--- src/rtl/sensor_debounce.sv ---
// Input conditioner for the two parking-lot beam sensors.
// Each raw level passes through a two-flop synchronizer and a debounce
// FSM. The block emits clean levels, one-cycle edge strobes and a
// saturating count of rejected glitches.
//
// Handshake note: there is no valid/ready traffic here. Every output is
// a registered level or a single-cycle strobe, meaningful on every clock.

// One sensor channel: synchronizer plus debounce FSM.
module debounce_channel #(
  parameter int DEBOUNCE_CYCLES = 4,
  parameter int CNT_W           = 3
) (
  input  logic clk,
  input  logic reset,
  input  logic raw,
  output logic clean,
  output logic rise,
  output logic fall,
  output logic glitch
);

  localparam logic [0:0] ST_STABLE  = 1'b0;
  localparam logic [0:0] ST_PENDING = 1'b1;

  localparam logic [CNT_W-1:0] LAST_CNT = CNT_W'(DEBOUNCE_CYCLES - 1);
  localparam logic [CNT_W-1:0] ONE_CNT  = CNT_W'(1);

  logic             sync1;
  logic             sync2;
  logic [0:0]       state;
  logic [CNT_W-1:0] cnt;
  logic             differs;

  // The synchronized sample disagrees with the level currently published.
  assign differs = (sync2 != clean);

  // A pending change that falls back to the old level is a rejected glitch.
  // It is counted on the same edge the FSM returns to STABLE.
  assign glitch = (state == ST_PENDING) && !differs;

  // Two-flop synchronizer for the asynchronous raw level.
  always_ff @(posedge clk or negedge reset) begin
    if (!reset) begin
      sync1 <= 1'b0;
      sync2 <= 1'b0;
    end else begin
      sync1 <= raw;
      sync2 <= sync1;
    end
  end

  // Debounce FSM: the new level must persist DEBOUNCE_CYCLES samples.
  always_ff @(posedge clk or negedge reset) begin
    if (!reset) begin
      state <= ST_STABLE;
      cnt   <= '0;
      clean <= 1'b0;
      rise  <= 1'b0;
      fall  <= 1'b0;
    end else begin
      rise <= 1'b0;
      fall <= 1'b0;
      case (state)
        ST_STABLE: begin
          if (differs) begin
            state <= ST_PENDING;
            cnt   <= ONE_CNT;
          end
        end
        ST_PENDING: begin
          if (!differs) begin
            state <= ST_STABLE;
            cnt   <= '0;
          end else if (cnt == LAST_CNT) begin
            clean <= sync2;
            rise  <= sync2;
            fall  <= ~sync2;
            state <= ST_STABLE;
            cnt   <= '0;
          end else begin
            cnt <= cnt + ONE_CNT;
          end
        end
        default: begin
          state <= ST_STABLE;
          cnt   <= '0;
        end
      endcase
    end
  end

endmodule

// Top level: two independent channels sharing one glitch counter.
module sensor_debounce #(
  parameter int DEBOUNCE_CYCLES = 4
) (
  input  logic       clk,
  input  logic       reset,
  input  logic       a_raw,
  input  logic       b_raw,
  output logic       a_clean,
  output logic       b_clean,
  output logic       a_rise,
  output logic       a_fall,
  output logic       b_rise,
  output logic       b_fall,
  output logic [7:0] glitch_count
);

  localparam int CNT_W = $clog2(DEBOUNCE_CYCLES + 1);

  logic       a_glitch;
  logic       b_glitch;
  logic [1:0] rejects;
  logic [8:0] glitch_sum;

  debounce_channel #(
    .DEBOUNCE_CYCLES(DEBOUNCE_CYCLES),
    .CNT_W          (CNT_W)
  ) u_chan_a (
    .clk   (clk),
    .reset (reset),
    .raw   (a_raw),
    .clean (a_clean),
    .rise  (a_rise),
    .fall  (a_fall),
    .glitch(a_glitch)
  );

  debounce_channel #(
    .DEBOUNCE_CYCLES(DEBOUNCE_CYCLES),
    .CNT_W          (CNT_W)
  ) u_chan_b (
    .clk   (clk),
    .reset (reset),
    .raw   (b_raw),
    .clean (b_clean),
    .rise  (b_rise),
    .fall  (b_fall),
    .glitch(b_glitch)
  );

  // Both channels may reject in the same cycle, so the step is 0, 1 or 2.
  assign rejects    = {1'b0, a_glitch} + {1'b0, b_glitch};
  assign glitch_sum = {1'b0, glitch_count} + {7'b0, rejects};

  // Saturating glitch counter, cleared only by reset.
  always_ff @(posedge clk or negedge reset) begin
    if (!reset) begin
      glitch_count <= '0;
    end else if (glitch_sum[8]) begin
      glitch_count <= 8'hFF;
    end else begin
      glitch_count <= glitch_sum[7:0];
    end
  end

endmodule
--- config.mk ---
export PLATFORM = ihp-sg13g2
export DESIGN_NAME = sensor_debounce
export DESIGN_NICKNAME = d
export VERILOG_FILES = /design/src/rtl/sensor_debounce.sv
export SDC_FILE = /design/constraint.sdc
export NUM_CORES = 1
export LEC_CHECK = 0
export ABC_AREA = 1
export BUFFER_PORTS_ARGS = -buffer_cell sg13g2_buf_2
export CORE_ASPECT_RATIO = 0.6
export CORE_MARGIN = 20
export CORE_UTILIZATION = 24
export CTS_CLUSTER_SIZE = 7
export DETAILED_ROUTE_END_ITERATION = 10
export PLACE_DENSITY = 0.43
export SYNTH_ARGS = -nofsm -noshare
export SYNTH_HDL_FRONTEND = slang
export SYNTH_SLANG_ARGS = --single-unit
--- constraint.sdc ---
create_clock -name clk -period 2.1 [get_ports clk]
set_input_delay 0 -clock clk [delete_from_list [all_inputs] [get_ports clk]]
set_output_delay 0 -clock clk [all_outputs]
set_load 0.1 [all_outputs]
==> flow_summary_export.csv, run 1 <==
group,metric,value,unit
outcome,status,"finished, final reports clean",
global_routing,grt_max_degree,9,
logic_synthesis,yosys.area.top_type,"dfrbpq_1",
logic_synthesis,ys_ff_latch,26,
sta,hold_viol,0,
routing,dr.pass1.iters,3,
logic_synthesis,synth_most_common_cell,"dfrbpq_1",
sta,slew_violations,0,
layout,num-nets-final,133,
global_routing,busiest_layer,"Metal2",
setup_path,worst-endpoint-required,2.17,ns
setup_path,crit_path_end_kind,"flip-flop",
global_routing,grt_use_metal3,4.35,%
layout,fin_cells,129,
placement,port_buffers,17,
layout,drive_above_1_share,23.3,%
global_routing,metal4_usage,0,%
setup_path,cp_max_fo,6,
sta,drv_fanout,0,
floorplan,die-height,109,um
layout,regMostFlops,"glitch_count",
routing,detail_route.iter0.violations,33,
layout,final-seq-area,1270,um^2
cts,htree_levels,2,
routing,drt.antenna.violating_nets,0,
floorplan,core,7400,um^2
floorplan,tap-cell-count,0,
cts,cts_sinks,26,
layout,nFillCells,494,
layout,top_regs,"glitch_count (8), u_chan_a.cnt (3), u_chan_b.cnt (3)",
sta,setup_viol,0,
logic_synthesis,synth_fp_nets,104,
cts,insertion_delay,0.20,ns
logic_synthesis,synthTopCellsByArea,"dfrbpq_1 66%, nand2_1 4.9%, inv_1 4.5%, a21oi_1 3.8%, xnor2_1 3.0%",
logic_synthesis,ys_seq_area_share,66.1,%
global_routing,antenna_found_initial,0,
sta,slew_headroom,88.8,%
power,p_per_area,804,nW/um^2
logic_synthesis,netlist_top_cells_count,"26 x dfrbpq_1, 16 x inv_1, 13 x nand2_1",
logic_synthesis,yosys.cell_types.count,19,
placement,pre_cts_slack,0.566,ns
placement,placedCellCount,120,
routing,wl,2770,um
floorplan,rows,17,
layout,synthToLayoutAreaGrowth,15.2,%
sta,fmax,659,MHz
floorplan,initial_core_util,26.0,%
logic_synthesis,syn_inst,100,
global_routing,track_usage,2.45,%
sta,setup_tns,0,ns
floorplan,fp.dieW,156,um
setup_path,crit_type,"flip-flop to flip-flop",
routing,vias,711,
cts,clockBufferDepth,2,
routing,wl_per_cell,21.5,um
floorplan,io_pins,18,
sta,fin_worst_skew,0.00716,ns
sta,fin_crit,1.52,ns
global_routing,grt-ovfl-total,0,
cts,postCtsSetupRepairBufs,0,
run,cap_viol_max_count,0,
sta,rsz0062_at_grt,"no",
routing,drc,0,
logic_synthesis,syn_area_per_cell,19.3,um^2
cts,cts_tree,"done",
cts,clkSlewWorstSetupHoldPaths,0.05,ns
setup_path,arrival,1.59,ns
setup_path,startpoint_type,"flip-flop",
logic_synthesis,syn_area,1930,um^2
placement,dp_hpwl,2100,um
global_routing,grt_pass1_wl,4460,um
cts,cts-root-buf,"buf_4",
power,p_leak,333,nW
layout,diodes,0,
layout,multiInputGateArea,566,um^2
cts,cts_buffers,5,
floorplan,dieArea,17000,um^2
global_routing,grt_pass1_vias,753,
sta,layout_setup_ws,0.583,ns
placement,globalplace.congestion,0.477,
worst_hold_path,holdCritPathClass,"primary input to asynchronous set/reset pin",
power,ir_drop,4.32,mV
logic_synthesis,synth_warnings,1,
routing,avgViaCountPerCell,5.51,
logic_synthesis,synth_ff_type,"dfrbpq_1",
sta,fin_crit_sh,72.2,%
logic_synthesis,synth_top_area_share,66.1,%
global_routing,grt_util_metal2,5.57,%
layout,largest_reg_flops,8,
sta,tightest_slew,0.280,ns
[final timing paths]
check / start / endpoint / slack (ns) / cells past startpoint
max reg2reg: u_chan_a.clean / glitch_count[3] / 0.58 / 9
max in group asynchronous: reset / u_chan_a.rise / 1.53 / 3
max: u_chan_a.clean / glitch_count[3] / 0.58 / 9
min in group clk: u_chan_a.sync1 / u_chan_a.sync2 / 0.20 / 0
min: reset / u_chan_b.cnt[2] / 0.05 / 1
min reg2reg: u_chan_a.sync1 / u_chan_a.sync2 / 0.20 / 0
[power breakdown]
group / total [W] / switching (W) / internal (W)
combinational: 0.000652 / 0.000474 / 0.000178
clock: 0.000197 / 0.000106 / 0.0000910
sequential: 0.000935 / 0.0000627 / 0.000872
[cells in the final DEF (no fill, tap or decap), types with 3 or more instances in the layout]
master / instances
buf_1: 3
nor3_1: 4
nor2b_1: 4
buf_4: 5
nand2_1: 13
o21ai_1: 5
nor2_1: 3
nand3_1: 3
xnor2_1: 4
a21oi_1: 8
buf_2: 17
dfrbpq_1: 26
inv_1: 18
[per-layer routing]
| layer | routed length [um] | vias to the layer above | part of all wire (%) |
|---|---|---|---|
| Metal5 | 0 | - | 0 |
| Metal2 | 1370 | 316 | 49 |
| Metal3 | 1380 | 2 | 50 |
| Metal1 | - | 393 | - |
| Metal4 | 21 | 0 | 0.76 |
[cell families after synthesis]
family,count (synthesis),synth area share (%)
AND/OR/NAND/NOR,38,18.0
AO/OA/AOI/OAI,14,6.87
buffers and inverters,16,4.52
XOR/XNOR,6,4.52
flip-flops,26,66.1
[metrics by stage]
step / instance area [um^2] / util, % / hold WS, ns / power [W]
after floorplan: 1930 / - / 0.0322 / 0.00147
after global placement: 2100 / 28.4 / 0.0918 / 0.00160
after detailed placement: 2100 / 28.4 / 0.0931 / 0.00160
after CTS: 2220 / 30.0 / 0.0414 / 0.00181
after global routing: 2220 / 30.0 / 0.0349 / 0.00187
final: 2220 / 30.0 / 0.0463 / 0.00178
[critical path, cell delays in order, from the launching register on]
cell and delay (ns):
dfrbpq_1 0.22, xnor2_1 0.20, nand2_2 0.11, nor2_2 0.08, a21oi_2 0.05, nor3_2 0.14
nand3_1 0.18, nor2b_2 0.11, nand3_1 0.22, nand2_1 0.07
[timing repair]
item | 4_1_cts | 5_1_grt
hold endpoints to repair | 2 | 0
resized for setup | 0 | 0
hold buffers | 2 | 0
[final cells by class]
type | count | share of cell area, %
inverter | 16 | 3.92
sequential | 26 | 57.4
timing repair buffer | 22 | 9.40
multi-input combinational | 58 | 25.5
clock inverter | 2 | 0.491
clock buffer | 5 | 3.27
(Power assumes the default switching activity.)
==> run 2: changes to the inputs <==
==> constraint.sdc (replaced) <==
create_clock -name clk -period 1.5 [get_ports clk]
set_input_delay 0 -clock clk [delete_from_list [all_inputs] [get_ports clk]]
set_output_delay 0 -clock clk [all_outputs]
set_load 0.1 [all_outputs]
==> run 2 against run 1 <==
  * Combinational power rose by 41%
  * Clock-buffer cell count did not move
  * Sequential share of layout area fell by 0.85 points
  * Core utilization rose by 0.54 points
  * Clock power rose by 40%
  * Sequential power rose by 41%
  * Final cell count rose by 3.1%
  * Critical path depth rose by 1
  * Clock skew fell by 0.0049 ns
  * Die area did not move
  * Critical path type unchanged
  * Largest cell class unchanged
  * Largest power group unchanged
==> flow_summary_export.csv, run 2 (synthesized netlist as in run 1, its figures left out) <==
group,metric,value,unit
power,power_frac_comb,36.6,%
sta,layout_setup_ws,0.202,ns
layout,drive_above_1_share,24.8,%
cts,cts_buffers,5,
routing,wl_per_cell,20.7,um
layout,final_cell_mix,"24 x dfrbpq_1, 18 x inv_1, 17 x buf_2, 13 x nand2_1, 8 x a21oi_1",
sta,slew_violations,0,
setup_path,crit_type,"flip-flop to flip-flop",
layout,nFillCells,494,
setup_path,arrival,1.38,ns
placement,dp_hpwl,2130,um
floorplan,rows,17,
power,switching_share,35.9,%
cts,htree_levels,2,
global_routing,grt_pass1_vias,744,
sta,drv_fanout,0,
setup_path,worst-endpoint-required,1.58,ns
layout,largest_reg_flops,8,
floorplan,dieArea,17000,um^2
placement,port_buffers,17,
power,p_leak,330,nW
routing,avgViaCountPerCell,5.44,
worst_hold_path,holdCritPathClass,"primary input to asynchronous set/reset pin",
sta,fin_crit,1.30,ns
routing,dr.pass1.iters,4,
cts,insertion_delay,0.20,ns
floorplan,die-height,109,um
layout,regMostFlops,"glitch_count",
placement,globalplace.congestion,0.476,
sta,fin_worst_skew,0.00226,ns
power,pwr-share-seq,52.4,%
routing,vias,723,
power,ir_drop,5.67,mV
setup_path,ff2ff_path_depth,10,
sta,hold_viol,0,
setup_path,crit_path_end_kind,"flip-flop",
cts,clkSlewWorstSetupHoldPaths,0.05,ns
sta,slew_headroom,89.0,%
sta,fmax,770,MHz
layout,final_common_cell,"dfrbpq_1",
sta,fin_crit_sh,86.5,%
routing,detail_route.iter0.violations,21,
power,p_clk_share,10.9,%
cts,cts_tree,"done",
cts,clockBufferDepth,2,
cts,cts_sinks,26,
power,p_per_area,1110,nW/um^2
floorplan,fp.dieW,156,um
floorplan,core,7400,um^2
global_routing,track_usage,2.43,%
sta,tightest_slew,0.276,ns
global_routing,grt_max_degree,9,
run,cap_viol_max_count,0,
setup_path,startpoint_type,"flip-flop",
layout,num-nets-final,137,
outcome,status,"finished, final reports clean",
cts,cts-root-buf,"buf_4",
floorplan,tap-cell-count,0,
routing,drt.antenna.violating_nets,0,
placement,pre_cts_slack,0.139,ns
power,intPower,0.00161,W
global_routing,antenna_found_initial,0,
sta,setup_viol,0,
layout,top_regs,"glitch_count (8), u_chan_a.cnt (3), u_chan_b.cnt (3)",
layout,diodes,0,
global_routing,grt_pass1_wl,4360,um
floorplan,io_pins,18,
routing,wl,2760,um
floorplan,initial_core_util,26.0,%
power,switching_power,0.000900,W
sta,rsz0062_at_grt,"no",
setup_path,cp_max_fo,6,
routing,drc,0,
sta,worst_hold_slack,0.0376,ns
layout,synthToLayoutAreaGrowth,17.2,%
global_routing,grt-ovfl-total,0,
[run 2: final timing paths]
| check | startpoint | end | slack, ns |
|---|---|---|---|
| max | u_chan_a.sync2 | glitch_count[4] | 0.20 |
| max reg2reg | u_chan_a.sync2 | glitch_count[4] | 0.20 |
| max in group asynchronous | reset | u_chan_a.rise | 1.06 |
| min | reset | u_chan_b.sync1 | 0.04 |
| min reg2reg | u_chan_a.sync1 | u_chan_a.sync2 | 0.20 |
| min in group clk | u_chan_a.sync1 | u_chan_a.sync2 | 0.20 |
[run 2: final cells by class]
cell class / count / area [um^2] / area share, %
flip-flops and latches: 26 / 1280 / 56.5
clock inverters: 2 / 10.9 / 0.482
multi-input cells: 58 / 566 / 25.1
clock buffers: 5 / 72.6 / 3.21
inverters: 16 / 87.1 / 3.86
repair buffers: 26 / 245 / 10.8
[run 2: what timing repair did]
item	in CTS	in global routing
hold endpoints to repair	2	0
hold buffers	2	0
resized for setup	0	0
endpoints found under the setup margin	0	6
setup buffers	0	1
[run 2: worst max-delay path: stages, from the launching register on]
cell,delay [ns]
dfrbpq_1,0.22
xnor2_1,0.12
nand2_2,0.10
nor2_2,0.08
a21oi_2,0.06
nor3_2,0.13
nand3_1,0.14
nor2b_2,0.11
nand3_1,0.10
buf_4,0.10
nand2_1,0.03
[run 2: through the flow]
stage                     instance area, um^2  std cells  util (%)  setup TNS [ns]  total power (W)
final                                    2260        133      30.5               0          0.00251
after CTS                                2240        132      30.3               0          0.00254
after floorplan                          1930        100         -          -0.118          0.00206
after detailed placement                 2130        123      28.7               0          0.00226
after global placement                   2130        123      28.7               0          0.00226
after global routing                     2260        133      30.5               0          0.00264
[run 2: power groups by stage]
stage | clock (W) | sequential (W) | combinational (W)
detailed placement | 0 | 0.00133 | 0.000924
floorplan | 0 | 0.00171 | 0.000357
global route | 0.000310 | 0.00134 | 0.000987
global placement | 0 | 0.00133 | 0.000928
CTS | 0.000287 | 0.00132 | 0.000930
finish | 0.000275 | 0.00132 | 0.000919
[run 2: routing by layer]
layer / track usage, % / vias up / routed length [um]
Metal1: - / 399 / -
Metal2: 5.55 / 322 / 1440
Metal3: 4.31 / 2 / 1300
Metal4: 0 / 0 / 19
Metal5: 0 / - / 0
==> run 3: changes to the inputs <==
--- a/config.mk
+++ b/config.mk
@@ -6,13 +6,15 @@
 export NUM_CORES = 1
 export LEC_CHECK = 0
 export ABC_AREA = 1
-export BUFFER_PORTS_ARGS = -buffer_cell sg13g2_buf_2
+export BUFFER_PORTS_ARGS = -buffer_cell sg13g2_buf_4
 export CORE_ASPECT_RATIO = 0.6
 export CORE_MARGIN = 20
 export CORE_UTILIZATION = 24
 export CTS_CLUSTER_SIZE = 7
 export DETAILED_ROUTE_END_ITERATION = 10
 export PLACE_DENSITY = 0.43
+export REMOVE_ABC_BUFFERS = 1
+export SETUP_SLACK_MARGIN = 0.3
 export SYNTH_ARGS = -nofsm -noshare
 export SYNTH_HDL_FRONTEND = slang
 export SYNTH_SLANG_ARGS = --single-unit
==> run 3 against run 2 <==
  * Highest routed layer unchanged
  * Clock power is essentially flat
  * Routed wire length grew 9.1%
  * Largest cell class unchanged
  * Via count grew 4.6%
  * Largest power group unchanged
==> flow_summary_export.csv, run 3 (synthesized netlist as in run 1, its figures left out) <==
group,metric,value,unit
outcome,status,"finished, final reports clean",
cts,clockBufferDepth,2,
sta,layout_setup_ws,0.343,ns
layout,regMostFlops,"glitch_count",
sta,drv_fanout,0,
setup_path,worst-endpoint-required,1.58,ns
layout,final_cell_mix,"24 x dfrbpq_1, 23 x buf_4, 18 x inv_1, 13 x buf_1, 9 x nand2_1",
routing,wl,3010,um
sta,setup_tns,0,ns
setup_path,arrival,1.24,ns
sta,fin_crit_sh,77.1,%
power,p_per_area,1080,nW/um^2
setup_path,crit_type,"flip-flop to flip-flop",
layout,drive_above_1_share,28.0,%
placement,pre_cts_slack,0.130,ns
placement,port_buffers,17,
layout,top_regs,"glitch_count (8), u_chan_a.cnt (3), u_chan_b.cnt (3)",
floorplan,dieArea,17000,um^2
worst_hold_path,holdCritPathClass,"flip-flop to flip-flop",
setup_path,slowest_stage,"dfrbpq_2",
layout,synthToLayoutAreaGrowth,27.4,%
global_routing,grt-ovfl-total,0,
placement,placedCellCount,122,
placement,globalplace.congestion,0.477,
layout,fin_cells,143,
sta,rsz0062_at_grt,"yes",
routing,drt.antenna.violating_nets,0,
cts,cts_buffers,5,
cts,cts_tree,"done",
setup_path,crit_path_end_kind,"flip-flop",
global_routing,track_usage,2.67,%
setup_path,crit_path_frequent_cell,"nand3_1",
setup_path,worstReg2RegEnd,"glitch_count[5]",
global_routing,grt_pass1_vias,832,
setup_path,cp_cell_sequence,"xnor2_1, nand2_2, nor2_2, a21oi_2, nor3_2, nand3_1, nor2b_2, nand3_1, buf_4, nand2_1",
global_routing,grt_pass1_wl,4880,um
global_routing,antenna_found_initial,0,
setup_path,max_stage_delay,0.19,ns
worst_hold_path,holdPathStages,0,
routing,drc,0,
sta,fin_crit,1.16,ns
floorplan,fp.dieW,156,um
setup_path,ff2ff_path_depth,10,
setup_path,startpoint,"u_chan_a.clean",
layout,nFillCells,487,
cts,cts_sinks,26,
setup_path,reg2reg_from,"u_chan_a.clean",
layout,multiInputGateArea,584,um^2
routing,dr.pass1.iters,4,
floorplan,initial_core_util,26.0,%
routing,vias,756,
sta,hold_viol,0,
layout,diodes,0,
sta,slew_headroom,89.5,%
routing,avgViaCountPerCell,5.29,
worst_hold_path,hold_end,"u_chan_b.sync2",
sta,slew_violations,0,
sta,fmax,864,MHz
sta,fin_worst_skew,0.00167,ns
cts,cts-root-buf,"buf_4",
cts,htree_levels,2,
worst_hold_path,min_from,"u_chan_b.sync1",
layout,final-seq-area,1280,um^2
run,cap_viol_max_count,0,
power,ir_drop,7.78,mV
layout,num-nets-final,147,
routing,wl_per_cell,21.0,um
floorplan,core,7400,um^2
cts,insertion_delay,0.19,ns
setup_path,cp_max_fo,6,
floorplan,tap-cell-count,0,
global_routing,grt_max_degree,9,
layout,largest_reg_flops,8,
floorplan,io_pins,18,
power,p_leak,321,nW
placement,dp_hpwl,2250,um
sta,tightest_slew,0.264,ns
sta,setup_viol,0,
routing,detail_route.iter0.violations,32,
setup_path,startpoint_type,"flip-flop",
layout,final_common_cell,"dfrbpq_1",
setup_path,ff2ff_setup_slack,0.34,ns
cts,clkSlewWorstSetupHoldPaths,0.05,ns
floorplan,rows,17,
floorplan,die-height,109,um
==> run 3: cell types whose count changed in the layout (fill, tap and decap cells not counted), sizes merged <==
cell,before,now
buf,29,38
dlygate4sd3,2,3
==> run 3: stage by stage <==
step / hold slack (ns) / utilization (%) / power (W) / instance area, um^2
2_1_floorplan: 0.0322 / - / 0.00206 / 1930
3_3_place_gp: 0.0927 / 29.9 / 0.00233 / 2210
3_5_place_dp: 0.0921 / 29.9 / 0.00233 / 2210
4_1_cts: 0.00557 / 32.5 / 0.00264 / 2400
5_1_grt: 0.206 / 33.2 / 0.00279 / 2450
6_report: 0.197 / 33.2 / 0.00265 / 2450
==> run 3: power by group <==
part,internal [W],switching (W),total (W)
clock network,0.000127,0.000150,0.000278
logic,0.000353,0.000703,0.00106
registers,0.00122,0.0000931,0.00132
total,0.00171,0.000946,0.00265
==> run 3: worst max-delay path by stage <==
stage | cells after the start | endpoint
global placement | 9 | glitch_count[0]
detailed placement | 9 | glitch_count[2]
CTS | 10 | glitch_count[5]
finish | 10 | glitch_count[5]
global route | 10 | glitch_count[5]
floorplan | 9 | glitch_count[0]
==> run 3: final cells by class <==
type | instances | share of cell area (%)
sequential | 26 | 52.0
timing repair buffer | 36 | 17.2
clock buffer | 5 | 2.96
multi-input combinational | 58 | 23.8
clock inverter | 2 | 0.443
inverter | 16 | 3.55
==> run 3: metal layers <==
metal   global-route usage, %  vias up  routed length [um]
Metal5                      0        -                   0
Metal4                      0        0                  21
Metal3                   4.77        8                1460
Metal2                   6.03      326                1520
Metal1                      -      422                   -
==> run 3: timing repair <==
action                                  CTS  global route
pin swaps                                 6             6
endpoints found under the setup margin    6             8
resized for setup                         2             7
hold endpoints to repair                  2             5
setup buffers                             9             2
hold buffers                              2             1
==> run 3: worst max-delay path: cells and delay by family (launching register included) <==
| kind | cells | cell delay, ns |
|---|---|---|
| and+or+nand+nor | 7 | 0.57 |
| DFF | 1 | 0.19 |
| xor gates and xnor gates | 1 | 0.12 |
| buffers and inverters | 1 | 0.11 |
| AOI/OAI and AO/OA | 1 | 0.05 |
